File: src/rtl/periph_reg_arbiter_pkg.sv
// Shared types and constants for the peripheral register-bus arbiter.
package periph_reg_arbiter_pkg;

  localparam int unsigned RegAddrW = 32;
  localparam int unsigned RegDataW = 32;
  localparam int unsigned RegStrbW = RegDataW / 8;

  localparam int unsigned PeriphRegArbNumReq  = 2;
  localparam int unsigned PeriphRegArbTimeout = 255;

  // Requester slot assignment
  localparam int unsigned REG_ARB_BRIDGE_IDX = 0;
  localparam int unsigned REG_ARB_DBG_IDX    = 1;

  localparam logic [RegAddrW-1:0] UART_REG_START_ADDR = 32'h1A10_2000;

  typedef struct packed {
    logic [RegAddrW-1:0] addr;
    logic                write;
    logic [RegDataW-1:0] wdata;
    logic [RegStrbW-1:0] wstrb;
    logic                valid;
  } reg_req_t;

  typedef struct packed {
    logic [RegDataW-1:0] rdata;
    logic                error;
    logic                ready;
  } reg_rsp_t;

  typedef enum logic {
    ST_IDLE = 1'b0,
    ST_BUSY = 1'b1
  } arb_state_e;

endpackage

File: src/rtl/periph_reg_arbiter_if.sv
// Bundles requester-side and peripheral-side register-bus signals.
interface periph_reg_arbiter_if
  import periph_reg_arbiter_pkg::*;
#(
  parameter int unsigned NumReq = PeriphRegArbNumReq
) ();

  reg_req_t [NumReq-1:0] req_i;
  reg_rsp_t [NumReq-1:0] rsp_o;
  reg_req_t              req_o;
  reg_rsp_t              rsp_i;

  // Arbiter view
  modport slave (
    input  req_i,
    input  rsp_i,
    output rsp_o,
    output req_o
  );

  // Environment view: requesters plus peripheral demux
  modport master (
    output req_i,
    output rsp_i,
    input  rsp_o,
    input  req_o
  );

endinterface

File: src/rtl/periph_reg_arbiter_rr_prio_sel.sv
// Combinational round-robin finder: first valid index at or above ptr, wrapping.
module rr_prio_sel
  import periph_reg_arbiter_pkg::*;
#(
  parameter  int unsigned NumReq = PeriphRegArbNumReq,
  localparam int unsigned IdxW   = $clog2(NumReq)
) (
  input  logic [NumReq-1:0] valid,
  input  logic [IdxW-1:0]   ptr,
  output logic [IdxW-1:0]   idx,
  output logic              any_valid
);

  logic [IdxW-1:0] cand;

  // Scan offsets 0..NumReq-1 from ptr; the first hit wins
  always_comb begin
    idx       = '0;
    any_valid = 1'b0;
    cand      = '0;
    for (int unsigned off = 0; off < NumReq; off++) begin
      cand = IdxW'((32'(ptr) + off) % NumReq);
      if (!any_valid && valid[cand]) begin
        any_valid = 1'b1;
        idx       = cand;
      end
    end
  end

endmodule

File: src/rtl/periph_reg_arbiter.sv
// Round-robin arbiter sharing one peripheral register-bus port among NumReq requesters.
// Optional busy watchdog compiled in with PERIPH_REG_ARB_TIMEOUT_EN.
module periph_reg_arbiter
  import periph_reg_arbiter_pkg::*;
#(
  parameter  int unsigned NumReq        = PeriphRegArbNumReq,
  parameter  int unsigned TimeoutCycles = PeriphRegArbTimeout,
  localparam int unsigned IdxW          = $clog2(NumReq)
) (
  input  logic                 clk_i,
  input  logic                 rst_i,
  periph_reg_arbiter_if.slave  bus,
  output logic                 busy_o,
  output logic [IdxW-1:0]      grant_idx_o,
  output logic                 timeout_o
);

  if (NumReq < 2 || TimeoutCycles < 1) begin : g_bad_cfg
    $error("periph_reg_arbiter: NumReq must be >= 2 and TimeoutCycles >= 1");
  end

  arb_state_e            state_q, state_d;
  logic [IdxW-1:0]       grant_q, grant_d;
  logic [IdxW-1:0]       rr_ptr_q, rr_ptr_d;
  logic [IdxW-1:0]       next_ptr;
  logic [IdxW-1:0]       sel_idx;
  logic                  sel_any;
  logic [NumReq-1:0]     valid_vec;
  logic                  gnt_valid;
  logic                  complete;
  logic                  withdraw;
  logic                  timeout_hit;
  reg_req_t              req_c;
  reg_rsp_t [NumReq-1:0] rsp_c;

  // Gather requester valids for the round-robin search
  always_comb begin
    valid_vec = '0;
    for (int unsigned i = 0; i < NumReq; i++) begin
      valid_vec[i] = bus.req_i[i].valid;
    end
  end

  rr_prio_sel #(
    .NumReq (NumReq)
  ) u_rr_prio_sel (
    .valid     (valid_vec),
    .ptr       (rr_ptr_q),
    .idx       (sel_idx),
    .any_valid (sel_any)
  );

  assign gnt_valid = bus.req_i[grant_q].valid;
  assign complete  = (state_q == ST_BUSY) && gnt_valid && bus.rsp_i.ready;
  assign withdraw  = (state_q == ST_BUSY) && !gnt_valid;
  assign next_ptr  = (grant_q == IdxW'(NumReq - 1)) ? '0 : grant_q + IdxW'(1);

`ifdef PERIPH_REG_ARB_TIMEOUT_EN
  localparam int unsigned CntW = $clog2(TimeoutCycles + 1);

  logic [CntW-1:0] cnt_q, cnt_d;

  // The current BUSY cycle is cycle cnt_q+1, so the limit is hit at cnt_q == TimeoutCycles-1
  assign timeout_hit = (state_q == ST_BUSY) && gnt_valid && !bus.rsp_i.ready &&
                       (cnt_q == CntW'(TimeoutCycles - 1));

  // Busy-cycle counter: zero on BUSY entry, counts non-completing BUSY cycles
  always_comb begin
    cnt_d = '0;
    if ((state_q == ST_BUSY) && !complete && !withdraw && !timeout_hit) begin
      cnt_d = cnt_q + CntW'(1);
    end
  end

  // Counter register
  always_ff @(posedge clk_i) begin
    if (rst_i) begin
      cnt_q <= '0;
    end else begin
      cnt_q <= cnt_d;
    end
  end
`else
  assign timeout_hit = 1'b0;
`endif

  // Next-state and bus muxing; rdata/error pass straight through from the peripheral
  always_comb begin
    state_d  = state_q;
    grant_d  = grant_q;
    rr_ptr_d = rr_ptr_q;
    req_c    = '0;
    rsp_c    = '0;
    unique case (state_q)
      ST_IDLE: begin
        if (sel_any) begin
          grant_d = sel_idx;
          state_d = ST_BUSY;
        end
      end
      ST_BUSY: begin
        req_c                = bus.req_i[grant_q];
        rsp_c[grant_q]       = bus.rsp_i;
        // A withdrawn requester never sees ready
        rsp_c[grant_q].ready = bus.rsp_i.ready & gnt_valid;
        if (withdraw) begin
          state_d = ST_IDLE;
        end else if (complete) begin
          rr_ptr_d = next_ptr;
          state_d  = ST_IDLE;
        end else if (timeout_hit) begin
          req_c.valid          = 1'b0;
          rsp_c[grant_q]       = '0;
          rsp_c[grant_q].ready = 1'b1;
          rsp_c[grant_q].error = 1'b1;
          rr_ptr_d             = next_ptr;
          state_d              = ST_IDLE;
        end
      end
      default: state_d = ST_IDLE;
    endcase
  end

  // State, grant and round-robin pointer registers
  always_ff @(posedge clk_i) begin
    if (rst_i) begin
      state_q  <= ST_IDLE;
      grant_q  <= '0;
      rr_ptr_q <= '0;
    end else begin
      state_q  <= state_d;
      grant_q  <= grant_d;
      rr_ptr_q <= rr_ptr_d;
    end
  end

  assign bus.req_o   = req_c;
  assign bus.rsp_o   = rsp_c;
  assign busy_o      = (state_q == ST_BUSY);
  assign grant_idx_o = grant_q;
  assign timeout_o   = timeout_hit;

endmodule

File: src/flat_wrapper.sv
// flat-port wrapper written by rule: the top's interface ports become plain ports
module periph_reg_arbiter_flat import periph_reg_arbiter_pkg::*;
#(
  parameter  int unsigned NumReq        = PeriphRegArbNumReq,
  parameter  int unsigned TimeoutCycles = PeriphRegArbTimeout,
  localparam int unsigned IdxW          = $clog2(NumReq)
)
  (clk_i, rst_i, busy_o, grant_idx_o, timeout_o, bus_req_i, bus_rsp_i, bus_rsp_o, bus_req_o);
  periph_reg_arbiter_if #(.NumReq(NumReq)) bus_i ();
  input  logic clk_i;
  input  logic rst_i;
  output logic busy_o;
  output logic [IdxW-1:0] grant_idx_o;
  output logic timeout_o;
  input wire logic [$bits(bus_i.req_i)-1:0] bus_req_i;
  input wire logic [$bits(bus_i.rsp_i)-1:0] bus_rsp_i;
  output wire logic [$bits(bus_i.rsp_o)-1:0] bus_rsp_o;
  output wire logic [$bits(bus_i.req_o)-1:0] bus_req_o;
  assign bus_i.req_i = bus_req_i;
  assign bus_i.rsp_i = bus_rsp_i;
  assign bus_rsp_o = bus_i.rsp_o;
  assign bus_req_o = bus_i.req_o;
  periph_reg_arbiter #(.NumReq(NumReq), .TimeoutCycles(TimeoutCycles)) u_core (.clk_i(clk_i), .rst_i(rst_i), .bus(bus_i), .busy_o(busy_o), .grant_idx_o(grant_idx_o), .timeout_o(timeout_o));
endmodule
File: config.mk
export PLATFORM = asap7
export DESIGN_NAME = periph_reg_arbiter_flat
export DESIGN_NICKNAME = d
export VERILOG_FILES = /design/src/rtl/periph_reg_arbiter_pkg.sv /design/src/rtl/periph_reg_arbiter_if.sv /design/src/rtl/periph_reg_arbiter_rr_prio_sel.sv /design/src/rtl/periph_reg_arbiter.sv /design/src/flat_wrapper.sv
export SDC_FILE = /design/constraint.sdc
export NUM_CORES = 1
export LEC_CHECK = 0
export ABC_CLOCK_PERIOD_IN_PS = 390
export BUFFER_PORTS_ARGS = -buffer_cell BUFx4_ASAP7_75t_R
export CAP_MARGIN = 20
export CORE_ASPECT_RATIO = 1.4
export CORE_MARGIN = 1.2
export CORE_UTILIZATION = 31
export CORNER = BC
export CTS_CLUSTER_DIAMETER = 40
export DETAILED_ROUTE_END_ITERATION = 7
export GPL_TIMING_DRIVEN = 0
export PLACE_DENSITY = 0.89
export SLEW_MARGIN = 20
export SYNTH_ARGS = -nofsm -noshare
export SYNTH_HDL_FRONTEND = slang
export SYNTH_SLANG_ARGS = --single-unit
File: constraint.sdc
# times in ps, capacitances in fF
create_clock -name clk_i -period 390 [get_ports clk_i]
set_input_delay 78 -clock clk_i [delete_from_list [all_inputs] [get_ports clk_i]]
set_output_delay 78 -clock clk_i [all_outputs]
set_load 0.5 [all_outputs]
== Word level (Yosys, flattened, before mapping) ==
Cells that the tools add are included.

* Add/subtract/negate cells: 2
* Magnitude comparators: 4
* Muxes and demuxes: 23
* Bitwise gates (word level): 4
* Reduce and logical (&&, ||, !) cells: 9

{| class="wikitable"
|+ Operators by type and width
! kind !! number
|-
| two-way mux 70 bit || 3
|-
| bitwise AND 68 bit || 1
|-
| bitwise mux 68 bit || 1
|-
| demux 34 bit (select 1 bit) || 2
|-
| two-way mux 68 bit || 1
|-
| two-way mux 34 bit || 1
|-
| two-way mux 1 bit || 14
|-
| less-than comparator 1 x 2 -> 1 bit, second input constant || 3
|-
| logical AND 1 bit || 5
|-
| AND reduction 3 bit || 1
|-
| adder 1 bit, second input constant || 2
|-
| logical NOT 1 bit || 2
|-
| NOT 1 bit || 2
|-
| case mux 1 bit (2 select lines) || 1
|-
| AND reduction 2 bit || 1
|-
| bitwise AND 1 bit || 1
|-
| greater-or-equal comparator 1 bit, second input constant || 1
|}

* Register bits: 3
* Bits of input ports: 176
* Output and inout port bits: 141
* Logic and storage cells: 45

== Depth between registers and ports, before layout ==
Gate-level depths: netlist of the first run.

* Word-level depth: 8
* Depth in mapped cells: 6

== Cells and area by module ==
A second synthesis of the first run with hierarchy kept.

* Cells, all modules: 332
* Area total of the unflattened synthesis: 29.889 um^2

{| class="wikitable"
|+ By module, submodules not included
! module !! instances !! cells an instance !! area an instance (um^2) !! seq. area each (um^2)
|-
| periph_reg_arbiter || 1 || 329 || 29.641 || 0.875
|-
| rr_prio_sel || 1 || 3 || 0.248 || 0.000
|}

== Least setup slack after synthesis of the first run ==
Ideal clock, no wire load.

* Path type: reg2out
* Start point: reg u_core.grant_q, in the netlist u_core.grant_idx_o
* End point: out bus_req_o[47]
* Arrival: 122.2 ps
* Required time: 312.0 ps
* Setup slack: 189.8 ps
* Cell stages (with the launch flop): 7
* Path through: DFFHQNx1 > BUFx6f > BUFx12f > BUFx12f > AND2x2 > AO21x1 > AND2x2

* Word-level cells in the longest chain between the ends: 3

{| class="wikitable"
|+ RTL lines
! item !! RTL line !! source
|-
| start: declaration || periph_reg_arbiter.sv:23 || <nowiki>logic [IdxW-1:0] grant_q, grant_d;</nowiki>
|-
| start signal: assignment || periph_reg_arbiter.sv:132 || <nowiki>grant_q <= grant_d;</nowiki>
|-
| two-way mux 70 bit || - ||
|-
| two-way mux 70 bit (implied by the code) || periph_reg_arbiter.sv:102 || <nowiki>req_c = bus.req_i[grant_q];</nowiki>
|-
| two-way mux 70 bit || periph_reg_arbiter.sv:94 || <nowiki>unique case (state_q)</nowiki>
|-
| end: declaration || flat_wrapper.sv:18 || <nowiki>output wire logic [$bits(bus_i.req_o)-1:0] bus_req_o;</nowiki>
|}

Every way passes these cells. The select of a mux whose other input is x is not followed.

== Worst setup path in the final report of the first run ==
* Start point: reg u_core.state_q, in the netlist u_core.busy_o
* End point: out bus_req_o[2]

* Word-level cells in the longest chain between the ends: 1

{| class="wikitable"
|+ RTL lines
! item !! RTL line !! source
|-
| start: declaration || periph_reg_arbiter.sv:22 || <nowiki>arb_state_e state_q, state_d;</nowiki>
|-
| start signal: assignment || periph_reg_arbiter.sv:131 || <nowiki>state_q <= state_d;</nowiki>
|-
| two-way mux 70 bit || periph_reg_arbiter.sv:94 ||
|}

Every way passes these cells.

==> results.toml, run 1 <==
[floorplanning]
dieHeight_um = 14.0
die_w_um = 10.7
coreArea_sq_um = 93.7
die_area_sq_um = 150
ioPinCount = 317
initial_utilization = 0.320
placementRows = 42

[cts]
cts_setup_buffers = 0
cts_tree = "done"
cts_buffers = 3
cts_root_buf = "BUFx4"
clock_path_buffers = 2
hold_buffers = 0
clock_latency_ps = 33
cts_resized = 0
clock-sinks = 3
htree_levels = 1
cts.reportedPaths.clkPinSlew_ps = 7

[critical_path]
reg2reg_slack_ps = 257
worstSetupPathType = "reg2out"
cpMostUsedCell = "BUFx3"
end_kind = "output port"
cp.arrival_ps = 186
path_max_fanout = 10
crit_path_max_incr_delay_ps = 35
critPathTopFamily = "buffers and inverters"
worstPathCellList = "BUFx3 > INVx3 > BUFx3 > BUFx2 > AND2x2 > BUFx4"
r2r-end = "u_core.rr_ptr_q$_SDFFE_PP0P_"
critPathSlowestCell = "DFFHQNx1"
cp-start-kind = "register"
r2r_start = "u_core.grant_idx_o$_SDFFE_PP0P_"
ff2ff_path_depth = 5
crit_required_ps = 312
path_buf_inv = 5

[flow_run]
drv_cap = 0

[power]
leakage_nw = 52.1
power_density_mw_per_mm2 = 4450
p_total_uw = 289
vdd_drop_max_mv = 1.95

[sta]
min_period_ps = 264
hold_violations = 0
finalClockSkew_ps = 0.378
holdWs_ps = 42.0
worstMarginPinSlew_ps = 28.7
slew_viol_final = 0
setup_violations = 0
max_freq_mhz = 3790
relSlewSlack = 0.910
rsz0062_at_grt = "false"
period_share = 0.677
finalSetupTns_ps = 0

[placement]
gp_congestion = 0.601
place_hpwl_um = 1390
place_inst = 729
port_buffers = 315

[grt]
grtUsageTotal = 0.117
grt_remaining_overflow = 0
grt_max_degree = 11
grt_pass1_vias = 4247
grt_pass1_wl_um = 2240

[drt]
m3_length_um = 638
ant_nets = 0
drt-pass1-iter-count = 4
drc = 0
avgViaCountPerCell = 5.70
wl_m2_um = 441
wl_um = 1520
topRoutingLayerUsed = "M5"
wl_per_cell_um = 2.08
vias = 4181
drt_iter0_markers = 62
wl_m4_um = 304

[logic_synthesis]
synth-seq-area-share = 0.0292
synthCells = 330
synth.top_cell.area_share = 0.501
syn_area_sq_um = 30.0
synth_nets = 506
synth.distinct_cells = 22
yosys-top-cells-area = "AND2x2 (50%), AO21x1 (21%), AND3x1 (9.6%)"
ys_seq_elements = 3
synth.largest_area_cell = "AND2x2"
yosysWarnings = 1
postSynthAreaPerCell_sq_um = 0.0909

[final_layout]
fillers = 552
fin_nets = 826
multiInputGateArea_sq_um = 25.6
area_delta_synth_final_pct = 117
num_antenna_cells = 0
regArea_sq_um = 0.875
stdcell_count = 733
drive_above_1_share = 0.818

[hold_path]
worstHoldPathCells = 1
hold_path_class = "reg2reg"
hold_start = "u_core.rr_ptr_q$_SDFFE_PP0P_"
hold_end = "u_core.rr_ptr_q$_SDFFE_PP0P_"

[status]
run_status = "finished, final reports clean"
-- worst register-to-register path: stages, from the launching register on --
cell and delay, ps:
DFFHQNx1 36, BUFx6f 18, INVx2 16, AOI21x1 17, OR3x1 24, AOI211x1 11
-- how the worst max path moves through the flow --
stage | cells after the start | start | end
after floorplan | 6 | u_core.grant_idx_o$_SDFFE_PP0P_ | bus_req_o[47]
after global placement | 5 | bus_req_i[7] | bus_req_o[7]
after detailed placement | 5 | bus_req_i[0] | bus_req_o[0]
after CTS | 6 | u_core.busy_o$_SDFF_PP0_ | bus_req_o[2]
after global routing | 6 | u_core.busy_o$_SDFF_PP0_ | bus_req_o[4]
final | 6 | u_core.busy_o$_SDFF_PP0_ | bus_req_o[2]
-- cells by family (layout without fill, tap and decap cells) --
family,after synthesis,after routing,share of synthesized area
AO/OA/AOI/OAI,76,76,0.228
flip-flops,3,3,0.0292
buffers and inverters,38,357,0.117
AND/OR/NAND/NOR,212,212,0.624
other,1,1,0.00146
-- placed cells by master (no fill, tap or decap) --
cell type    n
OR3x1        1
BUFx4      318
NOR2x1       2
INVx3        1
AND2x2     172
AND3x1      33
BUFx12f      3
BUFx6f       1
TIELOx1      1
NAND2x1      1
DFFHQNx1     3
INVx1        1
AND3x4       1
BUFx2       22
OAI21x1      1
AOI21x1      2
AOI211x1     1
OA21x2       1
AO21x1      71
INVx2        1
NOR2x2       1
AND4x1       1
BUFx3       10
-- synthesized netlist by cell type, drive strengths merged --
cell,instances
AND4,1
OA21,1
NOR2,3
BUF,35
AND3,34
OR3,1
AOI21,2
AOI211,1
INV,3
AND2,172
NAND2,1
OAI21,1
AO21,71
TIELO,1
DFFHQN,3
-- power by group --
part	leakage (nW)	internal [mW]	switching, mW
clock network	0.272	0.0214	0.00642
logic	51.3	0.175	0.0734
registers	0.484	0.0128	0.000370
-- metrics by stage --
| step | instance area, sq um | worst slack (ps) | utilization |
|---|---|---|---|
| detailed placement | 64.6 | 157 | 0.690 |
| CTS | 65.0 | 126 | 0.694 |
| floorplan | 30.0 | 190 | - |
| finish | 65.0 | 126 | 0.694 |
| global placement | 64.6 | 158 | 0.690 |
| global route | 65.0 | 119 | 0.694 |
-- registers in the layout, indices dropped and copies added (netlist names) --
| name | cells |
|---|---|
| u_core.rr_ptr_q | 1 |
| u_core.grant_idx_o | 1 |
| u_core.busy_o | 1 |
-- layer usage --
layer | up-vias | track usage
M7 | - | 0
M6 | 0 | 0
M5 | 0 | 0.0512
M4 | 158 | 0.0967
M3 | 386 | 0.226
M2 | 1936 | 0.204
M1 | 1701 | -
-- layout make-up --
class / count / share of cell area
Multi-Input combinational cell: 288 / 0.394
Inverter: 3 / 0.00269
Timing Repair Buffer: 315 / 0.495
Clock buffer: 4 / 0.00583
Buffer: 35 / 0.0514
Tap cell: 84 / 0.0377
Tie cell: 1 / 0.000673
Sequential cell: 3 / 0.0135
Note: power is estimated with default switching activity, not from simulation.
==> inputs of run 2 (changes only) <==
- ABC_CLOCK_PERIOD_IN_PS: 390 -> 239
- PLACE_DENSITY: 0.89 -> 0.92
- clock period: 390 -> 239 ps (I/O delays scaled with it)
==> run 2 against run 1 <==
Compared with the run above:
- non-clock buffer count unchanged
- sequential share of layout area about the same
- combinational power up 64%
- worst hold slack worse by 15 ps
- first-iteration DRC count shrank 24%
- clock skew barely moved
- utilization about the same
- clock power up 62%
==> results.toml, run 2 (synthesized netlist as in run 1, its figures left out) <==
[status]
run_status = "finished, final reports clean"

[floorplanning]
ioPinCount = 317
die_w_um = 10.7
coreArea_sq_um = 93.7
dieHeight_um = 14.0
die_area_sq_um = 150
placementRows = 42
initial_utilization = 0.320

[placement]
gp_congestion = 0.625
port_buffers = 315
place_inst = 729
pre_cts_ws_ps = 41.5
place_hpwl_um = 1400

[sta]
period_share = 0.968
relSlewSlack = 0.906
min_period_ps = 231
setup_violations = 0
hold_violations = 0
finalClockSkew_ps = 0.388
worstMarginPinSlew_ps = 30.0
final.setup.worst_slack_ps = 7.73
slew_viol_final = 0
max_freq_mhz = 4320

[critical_path]
end_kind = "output port"
cp.arrival_ps = 183
crit_required_ps = 191
cp-start-kind = "register"
path_max_fanout = 10
worstSetupPathType = "reg2out"

[drt]
drc = 0
drt-pass1-iter-count = 4
avgViaCountPerCell = 5.75
vias = 4214
wl_um = 1520
ant_nets = 0
drt_iter0_markers = 47
wl_per_cell_um = 2.08

[cts]
clock_path_buffers = 2
cts.reportedPaths.clkPinSlew_ps = 8
cts_tree = "done"
cts_root_buf = "BUFx4"
htree_levels = 1
clock_latency_ps = 33
cts_buffers = 3
clock-sinks = 3

[final_layout]
final_common_cell = "BUFx4"
multiInputGateArea_sq_um = 25.6
fin_nets = 826
drive_above_1_share = 0.818
stdcell_count = 733
regArea_sq_um = 0.875
num_antenna_cells = 0
fin_util = 0.694
fillers = 533
mostFrequentLayoutCells = "BUFx4 (318), AND2x2 (172), AO21x1 (71)"
area_delta_synth_final_pct = 117

[grt]
grt_pass1_wl_um = 2210
grt_remaining_overflow = 0
grtUsageTotal = 0.116
grt_pass1_vias = 4436
grt_max_degree = 11

[power]
leakage_nw = 52.1
power_density_mw_per_mm2 = 7280
vdd_drop_max_mv = 2.74

[flow_run]
drv_cap = 0

[hold_path]
hold_path_class = "in2reg"
-- run 2: final cells by class --
cell class,count,area share
Inverter,3,0.00269
Sequential cell,3,0.0135
Buffer,35,0.0520
Timing Repair Buffer,315,0.494
Tap cell,84,0.0377
Tie cell,1,0.000673
Clock buffer,4,0.00583
Multi-Input combinational cell,288,0.393
-- run 2: critical path, cell delays in order, from the launching register on --
cell	delay, ps
DFFHQNx1	35
BUFx3	21
INVx3	9
BUFx3	21
BUFx2	25
AND2x2	19
BUFx4	17
-- run 2: per-stage QoR --
step / hold slack [ps] / total power [mW] / instance area [sq um] / TNS, ps
after global routing: 27.0 / 0.490 / 65.0 / -0.0946
after CTS: 26.8 / 0.475 / 65.0 / 0
after floorplan: 38.7 / 0.212 / 30.0 / 0
after detailed placement: 41.6 / 0.429 / 64.6 / 0
final: 26.7 / 0.473 / 65.0 / 0
after global placement: 40.2 / 0.424 / 64.6 / 0
-- run 2: where the power goes --
part | leakage [nW] | total (mW) | internal [mW] | switching, mW
clock network | 0.272 | 0.0453 | 0.0350 | 0.0103
registers | 0.484 | 0.0215 | 0.0209 | 0.000626
logic | 51.4 | 0.406 | 0.286 | 0.120
total | 52.1 | 0.473 | 0.342 | 0.131
-- run 2: timing repair --
action | in CTS | in global routing
endpoints found under the hold margin | 0 | 0
resized for setup | 0 | 3
setup endpoints to repair | 0 | 20
hold buffers | 0 | 0
setup buffers | 0 | 0
-- run 2: worst paths after layout --
check                             startpoint                         endpoint  slack (ps)  cells past startpoint
min reg2reg     u_core.rr_ptr_q$_SDFFE_PP0P_     u_core.rr_ptr_q$_SDFFE_PP0P_          42                      1
max                 u_core.busy_o$_SDFF_PP0_                    bus_req_o[33]           8                      6
min                                    rst_i  u_core.grant_idx_o$_SDFFE_PP0P_          27                      2
max reg2reg  u_core.grant_idx_o$_SDFFE_PP0P_     u_core.rr_ptr_q$_SDFFE_PP0P_         106                      5
-- run 2: routing by layer --
metal  GRT usage  wire length (um)  vias up
M1             -                 -     1701
M2         0.197               438     1930
M3         0.211               592      394
M4        0.0879               284      189
M5        0.0801               207        0
M6             0                 0        0
M7             0                 0        -
==> inputs of run 3 (changes only) <==
- RECOVER_POWER: unset -> 100
==> run 3 against run 2 <==
Compared with the run above:
- flip-flop and latch count is the same
- design area about the same
- first-iteration DRC count is the same
- wire length stayed put
- critical path depth is the same
- clock power is essentially flat
- worst hold slack did not move
- total power hardly changed
- non-clock buffer count unchanged
- via count about the same
- die area stayed put
- highest routed layer unchanged
==> results.toml, run 3 (synthesized netlist as in run 1, its figures left out) <==
[grt]
grt_use_m3 = 0.211
grt_pass1_vias = 4436
grt_remaining_overflow = 0
grt_max_degree = 11
grt_pass1_wl_um = 2210
grt.m2_usage = 0.197
use_m4 = 0.0879
grtUsageTotal = 0.116
grt-busiest-layer = "M3"

[cts]
cts_setup_buffers = 0
cts_tree = "done"
cts_root_buf = "BUFx4"
clock_path_buffers = 2
clock_latency_ps = 33
cts_buffers = 3
hold_buffers = 0
clock-sinks = 3
cts.reportedPaths.clkPinSlew_ps = 8
htree_levels = 1

[critical_path]
worstSetupPathType = "reg2out"
crit_required_ps = 191
crit_end = "bus_req_o[33]"
cp-startpoint = "u_core.busy_o$_SDFF_PP0_"
reg2reg_slack_ps = 106
path_max_fanout = 10
cpMostUsedCell = "BUFx3"
cp-start-kind = "register"
cp.arrival_ps = 183
end_kind = "output port"
ff2ff_path_depth = 5
r2r-end = "u_core.rr_ptr_q$_SDFFE_PP0P_"
critPathSlowestCell = "DFFHQNx1"
r2r_start = "u_core.grant_idx_o$_SDFFE_PP0P_"
worstPathCellList = "BUFx3 > INVx3 > BUFx3 > BUFx2 > AND2x2 > BUFx4"
crit_path_max_incr_delay_ps = 35

[drt]
ant_nets = 0
wl_um = 1520
vias = 4213
drt_iter0_markers = 47
drc = 0
wl_per_cell_um = 2.08
avgViaCountPerCell = 5.75
drt-pass1-iter-count = 4

[placement]
pre_cts_ws_ps = 41.5
port_buffers = 315
place_hpwl_um = 1400
gp_congestion = 0.625
place_inst = 729

[sta]
hold_violations = 0
max_freq_mhz = 4320
setup_violations = 0
min_period_ps = 231
relSlewSlack = 0.906
finalClockSkew_ps = 0.388
period_share = 0.968
slew_viol_final = 0
finalSetupTns_ps = 0
worstMarginPinSlew_ps = 30.0
final.setup.worst_slack_ps = 7.73

[power]
vdd_drop_max_mv = 2.74
power_density_mw_per_mm2 = 7270
leakage_nw = 52.1

[floorplanning]
ioPinCount = 317
initial_utilization = 0.320
dieHeight_um = 14.0
placementRows = 42
die_w_um = 10.7
coreArea_sq_um = 93.7
die_area_sq_um = 150

[final_layout]
area_delta_synth_final_pct = 117
fillers = 531
fin_nets = 826
drive_above_1_share = 0.818
mostFrequentLayoutCells = "BUFx4 (318), AND2x2 (172), AO21x1 (71)"
num_antenna_cells = 0
final_common_cell = "BUFx4"
stdcell_count = 733

[hold_path]
hold_path_class = "in2reg"

[status]
run_status = "finished, final reports clean"

[flow_run]
drv_cap = 0
==> run 3: final cells by class <==
class                   count  area [sq um]  area share
flip-flops and latches      3         0.875      0.0135
repair buffers            315          32.1       0.495
tie cells                   1        0.0437    0.000673
inverters                   3         0.175     0.00269
plain buffers              35          3.37      0.0518
clock buffers               4         0.379     0.00583
multi-input cells         288          25.6       0.393
well taps                  84          2.45      0.0377
==> run 3: power by group <==
part | leakage (nW) | total [mW] | internal [mW] | switching [mW]
Combinational | 51.4 | 0.406 | 0.286 | 0.120
Clock | 0.272 | 0.0453 | 0.0350 | 0.0103
Sequential | 0.484 | 0.0215 | 0.0209 | 0.000626
Total | 52.1 | 0.473 | 0.342 | 0.131
==> run 3: stage by stage <==
| step | area (sq um) | power [mW] | hold slack [ps] | util |
|---|---|---|---|---|
| final | 65.0 | 0.473 | 26.7 | 0.694 |
| after global routing | 65.0 | 0.490 | 27.0 | 0.694 |
| after detailed placement | 64.6 | 0.429 | 41.6 | 0.690 |
| after CTS | 65.0 | 0.475 | 26.8 | 0.694 |
| after floorplan | 30.0 | 0.212 | 38.7 | - |
| after global placement | 64.6 | 0.424 | 40.2 | 0.690 |
==> run 3: worst max-delay path, delay by kind of cell, from the launching register on <==
kind	cells	cell delay, ps
buffers and inverters	5	94
flip-flops	1	35
AND/OR/NAND/NOR	1	19
==> run 3: layer usage <==
layer | part of all wire | wire length, um
M2 | 0.29 | 438
M3 | 0.39 | 592
M4 | 0.19 | 284
M5 | 0.14 | 207
M6 | 0 | 0
M7 | 0 | 0
==> run 3: worst min-delay path by stage <==
stage / startpoint / to / slack, ps / cells past startpoint
global route: rst_i / u_core.grant_idx_o$_SDFFE_PP0P_ / 27 / 2
detailed placement: u_core.rr_ptr_q$_SDFFE_PP0P_ / u_core.rr_ptr_q$_SDFFE_PP0P_ / 42 / 1
finish: rst_i / u_core.grant_idx_o$_SDFFE_PP0P_ / 27 / 2
global placement: u_core.rr_ptr_q$_SDFFE_PP0P_ / u_core.rr_ptr_q$_SDFFE_PP0P_ / 40 / 1
CTS: rst_i / u_core.grant_idx_o$_SDFFE_PP0P_ / 27 / 2
floorplan: u_core.rr_ptr_q$_SDFFE_PP0P_ / u_core.rr_ptr_q$_SDFFE_PP0P_ / 39 / 1
==> run 3: timing repair <==
action,4_1_cts,5_1_grt
gates resized for setup,0,3
setup endpoints to repair,0,20
hold endpoints to repair,0,0
